`src/rtl/level_transition_ctl.sv`:
```
// Level transition sequencer.
// Takes level-up/down requests, freezes the character, fades the picture to
// black on frame boundaries, hands the new level to the background loader over
// a req/ack handshake, then fades back in and releases the freeze. This block
// owns the committed level register.
module level_transition_ctl #(
  parameter int MAX_LEVEL       = 4,
  parameter int LEVEL_W         = 3,
  parameter int FADE_MAX        = 15,
  parameter int FRAMES_PER_STEP = 2,
  parameter int LOAD_TIMEOUT    = 1_000_000
) (
  input  logic               clk,
  input  logic               rst_n,
  input  logic               level_up_req,
  input  logic               level_down_req,
  input  logic               vblnk,
  input  logic               load_ack,
  output logic               load_req,
  output logic [LEVEL_W-1:0] load_level,
  output logic [LEVEL_W-1:0] level,
  output logic               freeze,
  output logic [3:0]         fade,
  output logic               busy,
  output logic               done,
  output logic               err
);

  localparam int FC_W = $clog2(FRAMES_PER_STEP + 1);
  localparam int TO_W = $clog2(LOAD_TIMEOUT + 1);

  localparam logic [3:0]         FADE_FULL  = 4'(FADE_MAX);
  localparam logic [LEVEL_W-1:0] LEVEL_TOP  = LEVEL_W'(MAX_LEVEL);
  localparam logic [FC_W-1:0]    STEP_LAST  = FC_W'(FRAMES_PER_STEP - 1);
  localparam logic [TO_W-1:0]    TO_LAST    = TO_W'(LOAD_TIMEOUT - 1);

  typedef enum logic [2:0] {
    IDLE,
    WAIT_FRAME,
    FADE_OUT,
    LOAD,
    FADE_IN
  } state_t;

  state_t             state;
  logic               vblnk_d;
  logic [FC_W-1:0]    frame_cnt;
  logic [TO_W-1:0]    timeout_cnt;
  logic [LEVEL_W-1:0] target;

  logic frame_tick;
  logic step_edge;
  logic up_ok;
  logic down_ok;

  // Rising edge of vblnk marks the start of a frame; a fade step lands on
  // every FRAMES_PER_STEP-th tick.
  assign frame_tick = vblnk & ~vblnk_d;
  assign step_edge  = frame_tick && (frame_cnt == STEP_LAST);

  // Simultaneous up and down requests cancel each other out.
  assign up_ok   = level_up_req && !level_down_req && (level < LEVEL_TOP);
  assign down_ok = level_down_req && !level_up_req && (level != '0);

  // Delayed copy of vblnk for edge detection.
  always_ff @(posedge clk or negedge rst_n) begin
    // NOTE: every register in this file uses non-blocking assignment so all
    // state updates see the pre-edge values regardless of statement order.
    if (!rst_n) vblnk_d <= 1'b0;
    else        vblnk_d <= vblnk;
  end

  // Transition sequencer with all outputs registered.
  always_ff @(posedge clk or negedge rst_n) begin
    if (!rst_n) begin
      state       <= IDLE;
      level       <= '0;
      load_level  <= '0;
      load_req    <= 1'b0;
      target      <= '0;
      fade        <= FADE_FULL;
      freeze      <= 1'b0;
      busy        <= 1'b0;
      done        <= 1'b0;
      err         <= 1'b0;
      frame_cnt   <= '0;
      timeout_cnt <= '0;
    end else begin
      // Pulses default low; only a completing transition raises them.
      done <= 1'b0;
      err  <= 1'b0;

      // NOTE: the default arm recovers from unreachable encodings, so the
      // 3-bit state register can never get stuck outside the five states.
      case (state)
        IDLE: begin
          if (up_ok) begin
            target <= level + 1'b1;
            state  <= WAIT_FRAME;
            freeze <= 1'b1;
            busy   <= 1'b1;
          end else if (down_ok) begin
            target <= level - 1'b1;
            state  <= WAIT_FRAME;
            freeze <= 1'b1;
            busy   <= 1'b1;
          end
        end

        WAIT_FRAME: begin
          // Align the first fade step to a frame boundary.
          if (frame_tick) begin
            frame_cnt <= '0;
            state     <= FADE_OUT;
          end
        end

        FADE_OUT: begin
          if (step_edge) begin
            frame_cnt <= '0;
            if (fade <= 4'd1) begin
              fade        <= 4'd0;
              state       <= LOAD;
              load_req    <= 1'b1;
              load_level  <= target;
              timeout_cnt <= '0;
            end else begin
              fade <= fade - 4'd1;
            end
          end else if (frame_tick) begin
            frame_cnt <= frame_cnt + 1'b1;
          end
        end

        LOAD: begin
          if (load_ack) begin
            level     <= target;
            load_req  <= 1'b0;
            frame_cnt <= '0;
            state     <= FADE_IN;
          end else if (timeout_cnt == TO_LAST) begin
            // Loader never answered: keep the old level and fade back in.
            load_req  <= 1'b0;
            err       <= 1'b1;
            frame_cnt <= '0;
            state     <= FADE_IN;
          end else begin
            timeout_cnt <= timeout_cnt + 1'b1;
          end
        end

        FADE_IN: begin
          if (step_edge) begin
            frame_cnt <= '0;
            if (fade >= FADE_FULL - 4'd1) begin
              fade   <= FADE_FULL;
              state  <= IDLE;
              freeze <= 1'b0;
              busy   <= 1'b0;
              done   <= 1'b1;
            end else begin
              fade <= fade + 4'd1;
            end
          end else if (frame_tick) begin
            frame_cnt <= frame_cnt + 1'b1;
          end
        end

        default: begin
          state  <= IDLE;
          freeze <= 1'b0;
          busy   <= 1'b0;
        end
      endcase
    end
  end

endmodule

```
`config.mk`:
```
export PLATFORM = ihp-sg13g2
export DESIGN_NAME = level_transition_ctl
export DESIGN_NICKNAME = d
export VERILOG_FILES = /design/src/rtl/level_transition_ctl.sv
export SDC_FILE = /design/constraint.sdc
export NUM_CORES = 1
export LEC_CHECK = 0
export BUFFER_PORTS_ARGS = -buffer_cell sg13g2_buf_2
export CAP_MARGIN = 5
export CORE_MARGIN = 30
export CORE_UTILIZATION = 50
export CTS_CLUSTER_DIAMETER = 100
export DETAILED_ROUTE_END_ITERATION = 8
export GPL_TIMING_DRIVEN = 0
export PLACE_DENSITY = 0.68
export SYNTH_ARGS = -nofsm -noshare
export SYNTH_HDL_FRONTEND = slang
export SYNTH_SLANG_ARGS = --single-unit
```
`constraint.sdc`:
```
create_clock -name clk -period 2.4 [get_ports clk]
set_input_delay 0.24 -clock clk [delete_from_list [all_inputs] [get_ports clk]]
set_output_delay 0.24 -clock clk [all_outputs]
set_load 0.1 [all_outputs]
```
==> After elaboration in Yosys (flattened, before gate mapping) <==
Cells that the tools add are included.
{ "totals": {"out_inout_bits": 15, "elab_cells": 108, "in_bits": 6, "register_bits": 43} }
{ "op_classes": {"n_bitwise": 3, "muxes": 44, "n_addsub": 6, "reduce_logical": 24, "eq_ne": 16, "n_lt_le_gt_ge": 3} }
{ "ops": {"columns": ["cell", "n"], "rows": [
  ["$mux W20", 4],
  ["$pmux W20 S2", 1],
  ["$mux W3", 11],
  ["$add A20 B1 Y20 const B", 1],
  ["$eq A20 B20 Y1 const B", 1],
  ["$mux W4", 4],
  ["$pmux W3 S5", 1],
  ["$mux W1", 14],
  ["$ne A2 B2 Y1 const B", 7],
  ["$reduce_and A4 Y1", 3],
  ["$mux W2", 5],
  ["$pmux W4 S2", 1],
  ["$reduce_and A7 Y1", 1],
  ["$eq A3 B2 Y1 const B", 2],
  ["$ne A3 B3 Y1 const B", 2],
  ["$pmux W2 S3", 1],
  ["$reduce_and A3 Y1", 2],
  ["$reduce_bool A2 Y1", 3],
  ["$reduce_bool A3 Y1", 2],
  ["$logic_and A1 B1 Y1", 5],
  ["$reduce_and A5 Y1", 1],
  ["$add A4 B1 Y4 const B", 1],
  ["$ge A4 B4 Y1 const B", 1],
  ["$le A4 B1 Y1 const B", 1],
  ["18 further kinds", 21]
]} }

==> Longest topological paths before layout <==
Gate-level depths: netlist of the first run.
{ "depth": {"ltp_word": 6, "mapped_depth": 8, "mapped_depth_nobuf": 5} }

==> Least setup slack after synthesis of the first run <==
Ideal clock, no wire load.
{ "synth_timing": {"kind": "flip-flop to flip-flop", "startpoint": "register level[0]", "endpoint": "register target[0]", "setup_time_ns": 0.122, "stages_incl_launch_ff": 6, "arrival_time_ns": 1.226, "period_less_slack_ns": 1.348, "setup_slack_ns": 1.052, "required_ns": 2.278, "path_cell_list": "dfrbpq_1 -> nor3_1 -> nor3_1 -> o21ai_1 -> nor3_1 -> mux2_1"} }
{ "synth_between": {"elab_chain_len": 4, "elab_cells_between_ends": 10, "cone_classes": "add/sub (2); order compare (1); mux (2); reduce/logical (5)"} }
{ "synth_lines": {"columns": ["item", "line_no", "text"], "rows": [
  ["start, declared", "21", "output logic [LEVEL_W-1:0] level,"],
  ["start signal, assigned", "137", "level <= target;"],
  ["$lt A3 B3 Y1 or $reduce_bool A3 Y1 (tied branches)", "62, 63", null],
  ["$logic_and A1 B1 Y1 (on tied branches)", "62, 63", null],
  ["$reduce_bool A2 Y1 (no source line)", null, null],
  ["$reduce_and A2 Y1 (no source line)", null, null],
  ["end signal, assigned", "98", "target <= level + 1'b1;"],
  ["end signal, assigned", "103", "target <= level - 1'b1;"],
  ["end, declared", "49", "logic [LEVEL_W-1:0] target;"]
]} }
Parallel ways exist; a longest one is shown, timed or not. The select of a mux whose other input is x is not followed.
A chain may end at the register's enable or synchronous reset.

==> Worst setup path in the final report of the first run <==
{ "layout_timing": {"startpoint": "register timeout_cnt[1]", "endpoint": "register timeout_cnt[13]"} }
{ "layout_between": {"elab_chain_len": 4, "elab_cells_between_ends": 7, "cone_classes": "add/sub (1); eq/ne (2); mux (3); reduce/logical (1)"} }
{ "layout_lines": {"columns": ["item", "line_no", "text"], "rows": [
  ["start, declared", "48", "logic [TO_W-1:0] timeout_cnt;"],
  ["start signal, assigned", "148", "timeout_cnt <= timeout_cnt + 1'b1;"],
  ["$add A20 B1 Y20", "148", null],
  ["$mux W20", "141", "end else if (timeout_cnt == TO_LAST) begin"],
  ["$mux W20", "136", "if (load_ack) begin"],
  ["$pmux W20 S2", "95", "case (state)"]
]} }
Parallel ways exist; a longest one is shown, timed or not. The select of a mux whose other input is x is not followed.

==> reports/qor.yml, run 1 <==
finish:
  fill_cells: 512
  final_cell_mix: "dfrbpq_1, nand3_1, buf_1"
  drive_gt1_frac: 0.106
  layout_commonest_cell: "dfrbpq_1"
  seq_area_sq_um: 2110
  nNetsFinal: 370
  area_delta_synth_final_pct: 10.4
  multi_input_area_sq_um: 2310
  antenna-diode-count: 0
pwr:
  seqPwrFrac: 0.553
  intPower_w: 0.00158
  power_density_nw_per_um2: 447
  p_comb_frac: 0.315
  ir_worst_vdd_uv: 6820
  power.leakage_nw: 265
  p_sw_frac: 0.321
  finalPower_w: 0.00232
  p_sw_w: 0.000746
  pwr-share-clk: 0.131
timing:
  min_period_ns: 1.60
  hold_slack_ns: 0.102
  slew_viol_final: 0
  post-route-period-util: 0.668
  final.setup.tns_ns: 0
  drv_fanout: 0
  worst_slew_pin_slew_ns: 0.375
  setup_viol: 0
  slew_headroom: 0.850
  hold_violations: 0
  fmax_mhz: 624
  rsz0062_at_grt: "no"
  clock_skew_ns: 0.00659
cts:
  clock-root-buffer: "buf_4"
  cts_hold_buf: 0
  cts_buffers: 9
  h-tree-depth: 3
  clock_sink_count: 43
  clkTransAtPathRegs_ns: 0.05
  postCtsSetupRepairBufs: 0
  cts_resized: 0
  cts_tree: "done"
  clk_latency_ns: 0.23
  cts_buffer_depth: 2
critical_path:
  cp_data_arrival_time_ns: 1.72
  critPathKind: "register to register"
  crit_fanout: 8
  start_kind: "register"
  cp.required_ns: 2.51
  end_kind: "register"
placed_design:
  dpl.hpwl_microns: 6840
  io_buffers: 20
  place.gp.congestion: 0.464
route:
  wl_per_cell_microns: 24.5
  drt-initial-drc-count: 145
  drt_first_pass_iters: 4
  routed_wl_microns: 8980
  vias_per_cell: 6.50
  via_count: 2386
  drc: 0
  postRouteAntennaNets: 0
synthesis:
  yosys_warnings: 1
  ys_seq_area_frac: 0.447
  netlist_instances: 312
  synth-seq-cells: 43
  syn-num-nets: 318
  syn_area_sq_um: 4710
  avgSynthCellArea_sq_um: 15.1
  ys_types: 31
  ys.flop_type: "dfrbpq_1"
floorplanning:
  fp.dieArea_sq_um: 24700
  tapCellCount: 0
  fp.coreArea_sq_um: 9120
  rows: 25
  fp.dieH_microns: 157
  io_pins: 21
  start_util: 0.516
  die_w_microns: 157
outcome:
  status: "complete, no violations"
hold_path:
  hp-class: "input pin to register"
global_route:
  grt_usage: 0.0516
  antenna_found_initial: 0
  gr-total-overflow: 0
  grt_max_degree: 9
  grt_pass1_vias: 2373
  grt_pass1_wl_microns: 14500
job:
  cap_violations: 0
[cell usage after synthesis (5+ instances only)]
cell type	instances	area [sq um]
mux2_1	14	254
dfrbpq_1	43	2110
nand4_1	21	229
o21ai_1	22	200
a22oi_1	11	119
nand2_1	13	94.3
nor3_1	11	99.8
nor2_1	21	152
buf_1	11	79.8
inv_1	25	136
buf_2	5	45.4
nand3b_1	6	76.2
and2_1	9	81.6
a21oi_1	20	181
nor2b_1	6	54.4
nand3_1	37	336
nand2b_1	7	63.5
[power by group through the flow]
stage / sequential (W) / clock [W] / combinational, W
2_1_floorplan: 0.00137 / 0 / 0.000469
3_5_place_dp: 0.00130 / 0 / 0.000728
6_report: 0.00128 / 0.000305 / 0.000732
4_1_cts: 0.00129 / 0.000313 / 0.000733
5_1_grt: 0.00130 / 0.000336 / 0.000799
3_3_place_gp: 0.00130 / 0 / 0.000699
[layout make-up]
cell class / instances / area share
sequential: 43 / 0.405
multi-input combinational: 226 / 0.445
timing repair buffer: 41 / 0.0642
inverter: 25 / 0.0262
clock inverter: 5 / 0.00523
clock buffer: 9 / 0.0251
buffer: 18 / 0.0297
[registers in the layout, indices dropped and copies added (netlist names)]
signal and count:
err 1, load_req 1, done 1, fade 4
busy 1, state 3, vblnk_d 1, target 3
load_level 3, level 3, timeout_cnt 20, frame_cnt 2
[worst max-delay path, stage by stage, from the launching register on]
cell      delay [ns]
dfrbpq_1        0.24
and4_1          0.21
nand2_1         0.12
or3_1           0.20
buf_2           0.10
buf_1           0.17
buf_1           0.13
buf_1           0.17
nand4_1         0.08
nand3_1         0.08
[logic make-up (layout without fill, tap and decap cells)]
logic type	after synthesis	count (layout)	synth area share
XOR/XNOR	4	4	0.0123
buffers and inverters	43	98	0.0617
flip-flops	43	43	0.447
multiplexers	14	14	0.0540
AND/OR/NAND/NOR	150	150	0.304
AO/OA/AOI/OAI	58	58	0.121
[through the flow]
step	util	setup slack, ns	area, sq um	std cells
final	0.570	0.797	5200	367
after global routing	0.570	0.672	5200	367
after CTS	0.570	0.800	5200	367
after detailed placement	0.553	0.772	5040	353
after global placement	0.536	0.909	4890	332
after floorplan	-	1.05	4710	312
[layer usage]
metal / vias up / track usage / wire, microns
Metal3: 41 / 0.0800 / 3830
Metal2: 1083 / 0.132 / 4960
Metal5: - / 0 / 0
Metal1: 1262 / - / -
Metal4: 0 / 0 / 187
[final timing paths]
kind	startpoint	cells after the start	endpoint	slack, ns
worst max-delay path	timeout_cnt[1]$_DFFE_PN0P_	9	timeout_cnt[13]$_DFFE_PN0P_	0.80
worst min-delay path	vblnk	1	vblnk_d$_DFF_PN0_	0.10
worst max register to register	timeout_cnt[1]$_DFFE_PN0P_	9	timeout_cnt[13]$_DFFE_PN0P_	0.80
worst min register to register	frame_cnt[1]$_DFFE_PN0P_	2	frame_cnt[1]$_DFFE_PN0P_	0.27
max in group asynchronous	rst_n	3	err$_DFF_PN0_	1.68
min in group asynchronous	rst_n	2	fade[1]$_DFFE_PN1P_	0.42
(Power assumes the default switching activity.)
==> run 2: changes to the inputs <==
PLACE_DENSITY = 0.7   (was 0.68)
clock period = 1.4 ns   (was 2.4 ns; I/O delays follow)
==> reports/qor.yml, run 2 (synthesized netlist as in run 1, its figures left out) <==
placed_design:
  place_inst: 354
  dpl.hpwl_microns: 6930
  place.gp.congestion: 0.467
  io_buffers: 20
floorplanning:
  io_pins: 21
  fp.dieH_microns: 157
  start_util: 0.516
  tapCellCount: 0
  fp.dieArea_sq_um: 24700
  rows: 25
  fp.coreArea_sq_um: 9120
  die_w_microns: 157
timing:
  final.setup.tns_ns: 0
  clock_skew_ns: 0.00655
  worst_slew_pin_slew_ns: 0.362
  slew_headroom: 0.856
  hold_slack_ns: 0.214
  setup_viol: 0
  min_period_ns: 1.39
  fmax_mhz: 721
  post-route-period-util: 0.991
  slew_viol_final: 0
  drv_fanout: 0
  hold_violations: 0
critical_path:
  critPathKind: "register to register"
  cp_data_arrival_time_ns: 1.50
  end_kind: "register"
  start_kind: "register"
  crit_fanout: 8
  cp.required_ns: 1.51
route:
  metal4_length_microns: 602
  wl_metal3_microns: 4060
  drt_first_pass_iters: 4
  drc: 0
  drt-initial-drc-count: 166
  wl_per_cell_microns: 25.4
  routed_wl_microns: 9990
  metal2_length_microns: 5330
  vias_per_cell: 6.59
  via_count: 2589
  postRouteAntennaNets: 0
finish:
  antenna-diode-count: 0
  finish.utilization: 0.614
  drive_gt1_frac: 0.181
  nNetsFinal: 396
  area_delta_synth_final_pct: 18.8
  largest_reg_flops: 20
  top_regs: "timeout_cnt x20, fade x4"
  layout_commonest_cell: "buf_1"
  regMostFlops: "timeout_cnt"
  final_cells: 393
  final_cell_mix: "buf_1, nand3_1, dfrbpq_1"
hold_path:
  hp-class: "input pin to register"
cts:
  clock-root-buffer: "buf_4"
  cts_buffer_depth: 2
  cts_tree: "done"
  clk_latency_ns: 0.23
  clkTransAtPathRegs_ns: 0.05
  cts_buffers: 9
  clock_sink_count: 43
  h-tree-depth: 3
global_route:
  grt_pass1_wl_microns: 15000
  grt_max_degree: 9
  grt_usage: 0.0535
  antenna_found_initial: 0
  grt_pass1_vias: 2430
  gr-total-overflow: 0
pwr:
  finalPower_w: 0.00412
  power_density_nw_per_um2: 737
  power.leakage_nw: 248
  ir_worst_vdd_uv: 7000
job:
  cap_violations: 0
outcome:
  status: "complete, no violations"
==> run 2: cell types whose count changed in the layout (fill, tap and decap cells not counted), sizes merged <==
cell	before	now
buf	68	93
dlygate4sd3	0	1
==> run 2: final cells by class <==
type	count	area, sq um
buffer	17	180
clock buffer	9	131
clock inverter	5	27.2
fill	489	3520
inverter	25	136
multi-input combinational	226	2360
sequential	43	2120
timing repair buffer	68	648
==> run 2: per-layer routing <==
layer   vias to the layer above  part of all wire  global-route usage
Metal1                     1310                 -                   -
Metal5                        -                 0                   0
Metal2                     1179              0.53               0.139
Metal3                      100              0.41              0.0814
Metal4                        0             0.060                   0
==> run 2: critical path, stage by stage (launching register included) <==
cell and delay, ns:
dfrbpq_1 0.18, buf_2 0.08, buf_4 0.09, nand3b_1 0.15, nor2_2 0.15, a22oi_1 0.11, buf_4 0.11, buf_4 0.10
a21oi_1 0.12, mux2_1 0.19
==> run 2: what timing repair did <==
| action | in CTS | in global routing |
|---|---|---|
| setup buffers | 15 | 10 |
| gates resized for setup | 18 | 24 |
| endpoints found under the hold margin | 1 | 0 |
| setup endpoints to repair | 25 | 26 |
| pin swaps | 4 | 7 |
| hold buffers | 1 | 0 |
==> run 2: where the power goes <==
group / switching [W] / internal (W) / total (W)
logic: 0.000887 / 0.000487 / 0.00137
clock network: 0.000287 / 0.000247 / 0.000534
registers: 0.000169 / 0.00205 / 0.00222
total: 0.00134 / 0.00278 / 0.00412
==> run 2: through the flow <==
| stage | setup WS [ns] | cell area, sq um |
|---|---|---|
| floorplan | 0.0517 | 4710 |
| global placement | -0.0676 | 4890 |
| detailed placement | -0.210 | 5050 |
| CTS | 0.00771 | 5400 |
| global route | -0.0455 | 5600 |
| finish | 0.0122 | 5600 |
==> run 2: final timing paths <==
kind / end / startpoint / slack (ns) / cells past startpoint
worst max-delay path: timeout_cnt[3]$_DFFE_PN0P_ / state[2]$_DFFE_PN0P_ / 0.01 / 9
worst min-delay path: level[0]$_DFFE_PN0P_ / load_ack / 0.21 / 5
worst max register to register: timeout_cnt[3]$_DFFE_PN0P_ / state[2]$_DFFE_PN0P_ / 0.01 / 9
worst min register to register: frame_cnt[1]$_DFFE_PN0P_ / frame_cnt[1]$_DFFE_PN0P_ / 0.27 / 2
max in group asynchronous: load_level[1]$_DFFE_PN0P_ / rst_n / 0.58 / 4
min in group asynchronous: timeout_cnt[6]$_DFFE_PN0P_ / rst_n / 0.29 / 2
==> run 3: changes to the inputs <==
CTS_CLUSTER_SIZE = 5   (was default)
SETUP_SLACK_MARGIN = 0.02   (was default)
==> reports/qor.yml, run 3 (synthesized netlist as in run 1, its figures left out) <==
cts:
  h-tree-depth: 3
  clkTransAtPathRegs_ns: 0.05
  cts_buffers: 9
  cts_tree: "done"
  clk_latency_ns: 0.23
  cts_buffer_depth: 2
  clock-root-buffer: "buf_4"
  clock_sink_count: 43
timing:
  setup_viol: 0
  slew_headroom: 0.857
  worst_slew_pin_slew_ns: 0.358
  slew_viol_final: 0
  fmax_mhz: 749
  hold_violations: 0
  clock_skew_ns: 0.00587
  drv_fanout: 0
  min_period_ns: 1.34
  post-route-period-util: 0.954
finish:
  antenna-diode-count: 0
  area_delta_synth_final_pct: 20.3
  regMostFlops: "timeout_cnt"
  largest_reg_flops: 20
  final_cell_area_sq_um: 5670
  layout_commonest_cell: "nand3_1"
  final_cell_mix: "nand3_1, buf_1, dfrbpq_1"
  finish.utilization: 0.621
  top_regs: "timeout_cnt x20, fade x4"
  drive_gt1_frac: 0.189
  nNetsFinal: 394
critical_path:
  cp.required_ns: 1.52
  crit_family: "buffers and inverters"
  crit_fanout: 8
  cp_num_buf_inv: 4
  cp_data_arrival_time_ns: 1.45
  critPathKind: "register to register"
  slowest_delay_ns: 0.18
  end_kind: "register"
  path_cells: "buf_2 > buf_8 > nand3b_1 > nor2_2 > a22oi_1 > buf_4 > buf_4 > a21oi_1 > mux2_1"
  cp_common_cell: "buf_4"
  start_kind: "register"
  cp_slowest_cell: "dfrbpq_1"
pwr:
  intPower_w: 0.00279
  p_sw_frac: 0.325
  ir_worst_vdd_uv: 6500
  power_density_nw_per_um2: 731
  p_sw_w: 0.00135
  pwr-share-clk: 0.129
  seqPwrFrac: 0.536
  p_comb_frac: 0.335
  power.leakage_nw: 247
global_route:
  antenna_found_initial: 0
  grtUsagemetal2: 0.141
  use_metal3: 0.0817
  grt_pass1_wl_microns: 15100
  grt-busiest-layer: "Metal2"
  globalRoutemetal4Util: 0
  gr-total-overflow: 0
  grt_pass1_vias: 2443
  grt_usage: 0.0539
  grt_max_degree: 9
route:
  drt-initial-drc-count: 155
  routed_wl_microns: 9910
  postRouteAntennaNets: 0
  drt_first_pass_iters: 5
  drc: 0
  wl_per_cell_microns: 25.3
  via_count: 2606
  vias_per_cell: 6.66
outcome:
  status: "complete, no violations"
hold_path:
  hp-class: "input pin to register"
placed_design:
  place.gp.congestion: 0.467
  io_buffers: 20
  placed_cell_area_sq_um: 5050
  dpl.hpwl_microns: 6930
floorplanning:
  tapCellCount: 0
  io_pins: 21
  die_w_microns: 157
  rows: 25
  fp.dieH_microns: 157
  fp.dieArea_sq_um: 24700
  fp.coreArea_sq_um: 9120
  start_util: 0.516
job:
  cap_violations: 0
## run 3: cell count changes in the layout (fill, tap and decap cells not counted), sizes merged
cell / delta
buf: -2
## run 3: metal layers
layer	wire (microns)	share of wire
Metal2	5240	0.53
Metal3	3940	0.40
Metal4	737	0.074
Metal5	0	0
## run 3: final cells by class
class                   instances  area [sq um]
clock inverters                 5          27.2
repair buffers                 66           695
fillers                       480          3450
inverters                      25           136
multi-input cells             226          2360
clock buffers                   9           131
flip-flops and latches         43          2120
plain buffers                  17           201
## run 3: worst paths after layout
kind	startpoint	endpoint	slack, ns	cells past startpoint
setup / recovery	state[2]$_DFFE_PN0P_	timeout_cnt[4]$_DFFE_PN0P_	0.06	9
hold / removal	load_ack	level[0]$_DFFE_PN0P_	0.21	5
setup reg to reg	state[2]$_DFFE_PN0P_	timeout_cnt[4]$_DFFE_PN0P_	0.06	9
hold reg to reg	frame_cnt[1]$_DFFE_PN0P_	frame_cnt[1]$_DFFE_PN0P_	0.27	2
max in group asynchronous	rst_n	load_level[1]$_DFFE_PN0P_	0.60	4
min in group asynchronous	rst_n	timeout_cnt[6]$_DFFE_PN0P_	0.27	2
## run 3: what timing repair did
item                       4_1_cts  5_1_grt
setup buffers                   17        8
resized for setup               23       26
pin swaps                        5        8
hold buffers                     1        0
setup endpoints to repair       25       29
hold endpoints to repair         1        0
cloned                           0        0
## run 3: worst min-delay path, cell delays in order
cell,delay (ns)
buf_2,0.06
inv_1,0.05
nor2_2,0.06
nand2_1,0.05
o21ai_1,0.04
## run 3: stage by stage
stage,setup TNS (ns),hold WS (ns),setup WS [ns],instances,total power (W)
6_report,0,0.211,0.0645,391,0.00414
5_1_grt,-0.00162,0.225,-0.00162,391,0.00432
4_1_cts,0,0.192,0.0208,386,0.00409
3_5_place_dp,-2.63,0.245,-0.210,354,0.00348
3_3_place_gp,-0.0747,0.244,-0.0676,332,0.00342
2_1_floorplan,0,0.172,0.0517,312,0.00315
## run 3: power groups by stage
stage	registers [W]	clock network, W	logic (W)
3_5_place_dp	0.00223	0	0.00125
5_1_grt	0.00224	0.000582	0.00149
2_1_floorplan	0.00235	0	0.000803
4_1_cts	0.00221	0.000545	0.00133
3_3_place_gp	0.00222	0	0.00120
6_report	0.00222	0.000534	0.00139
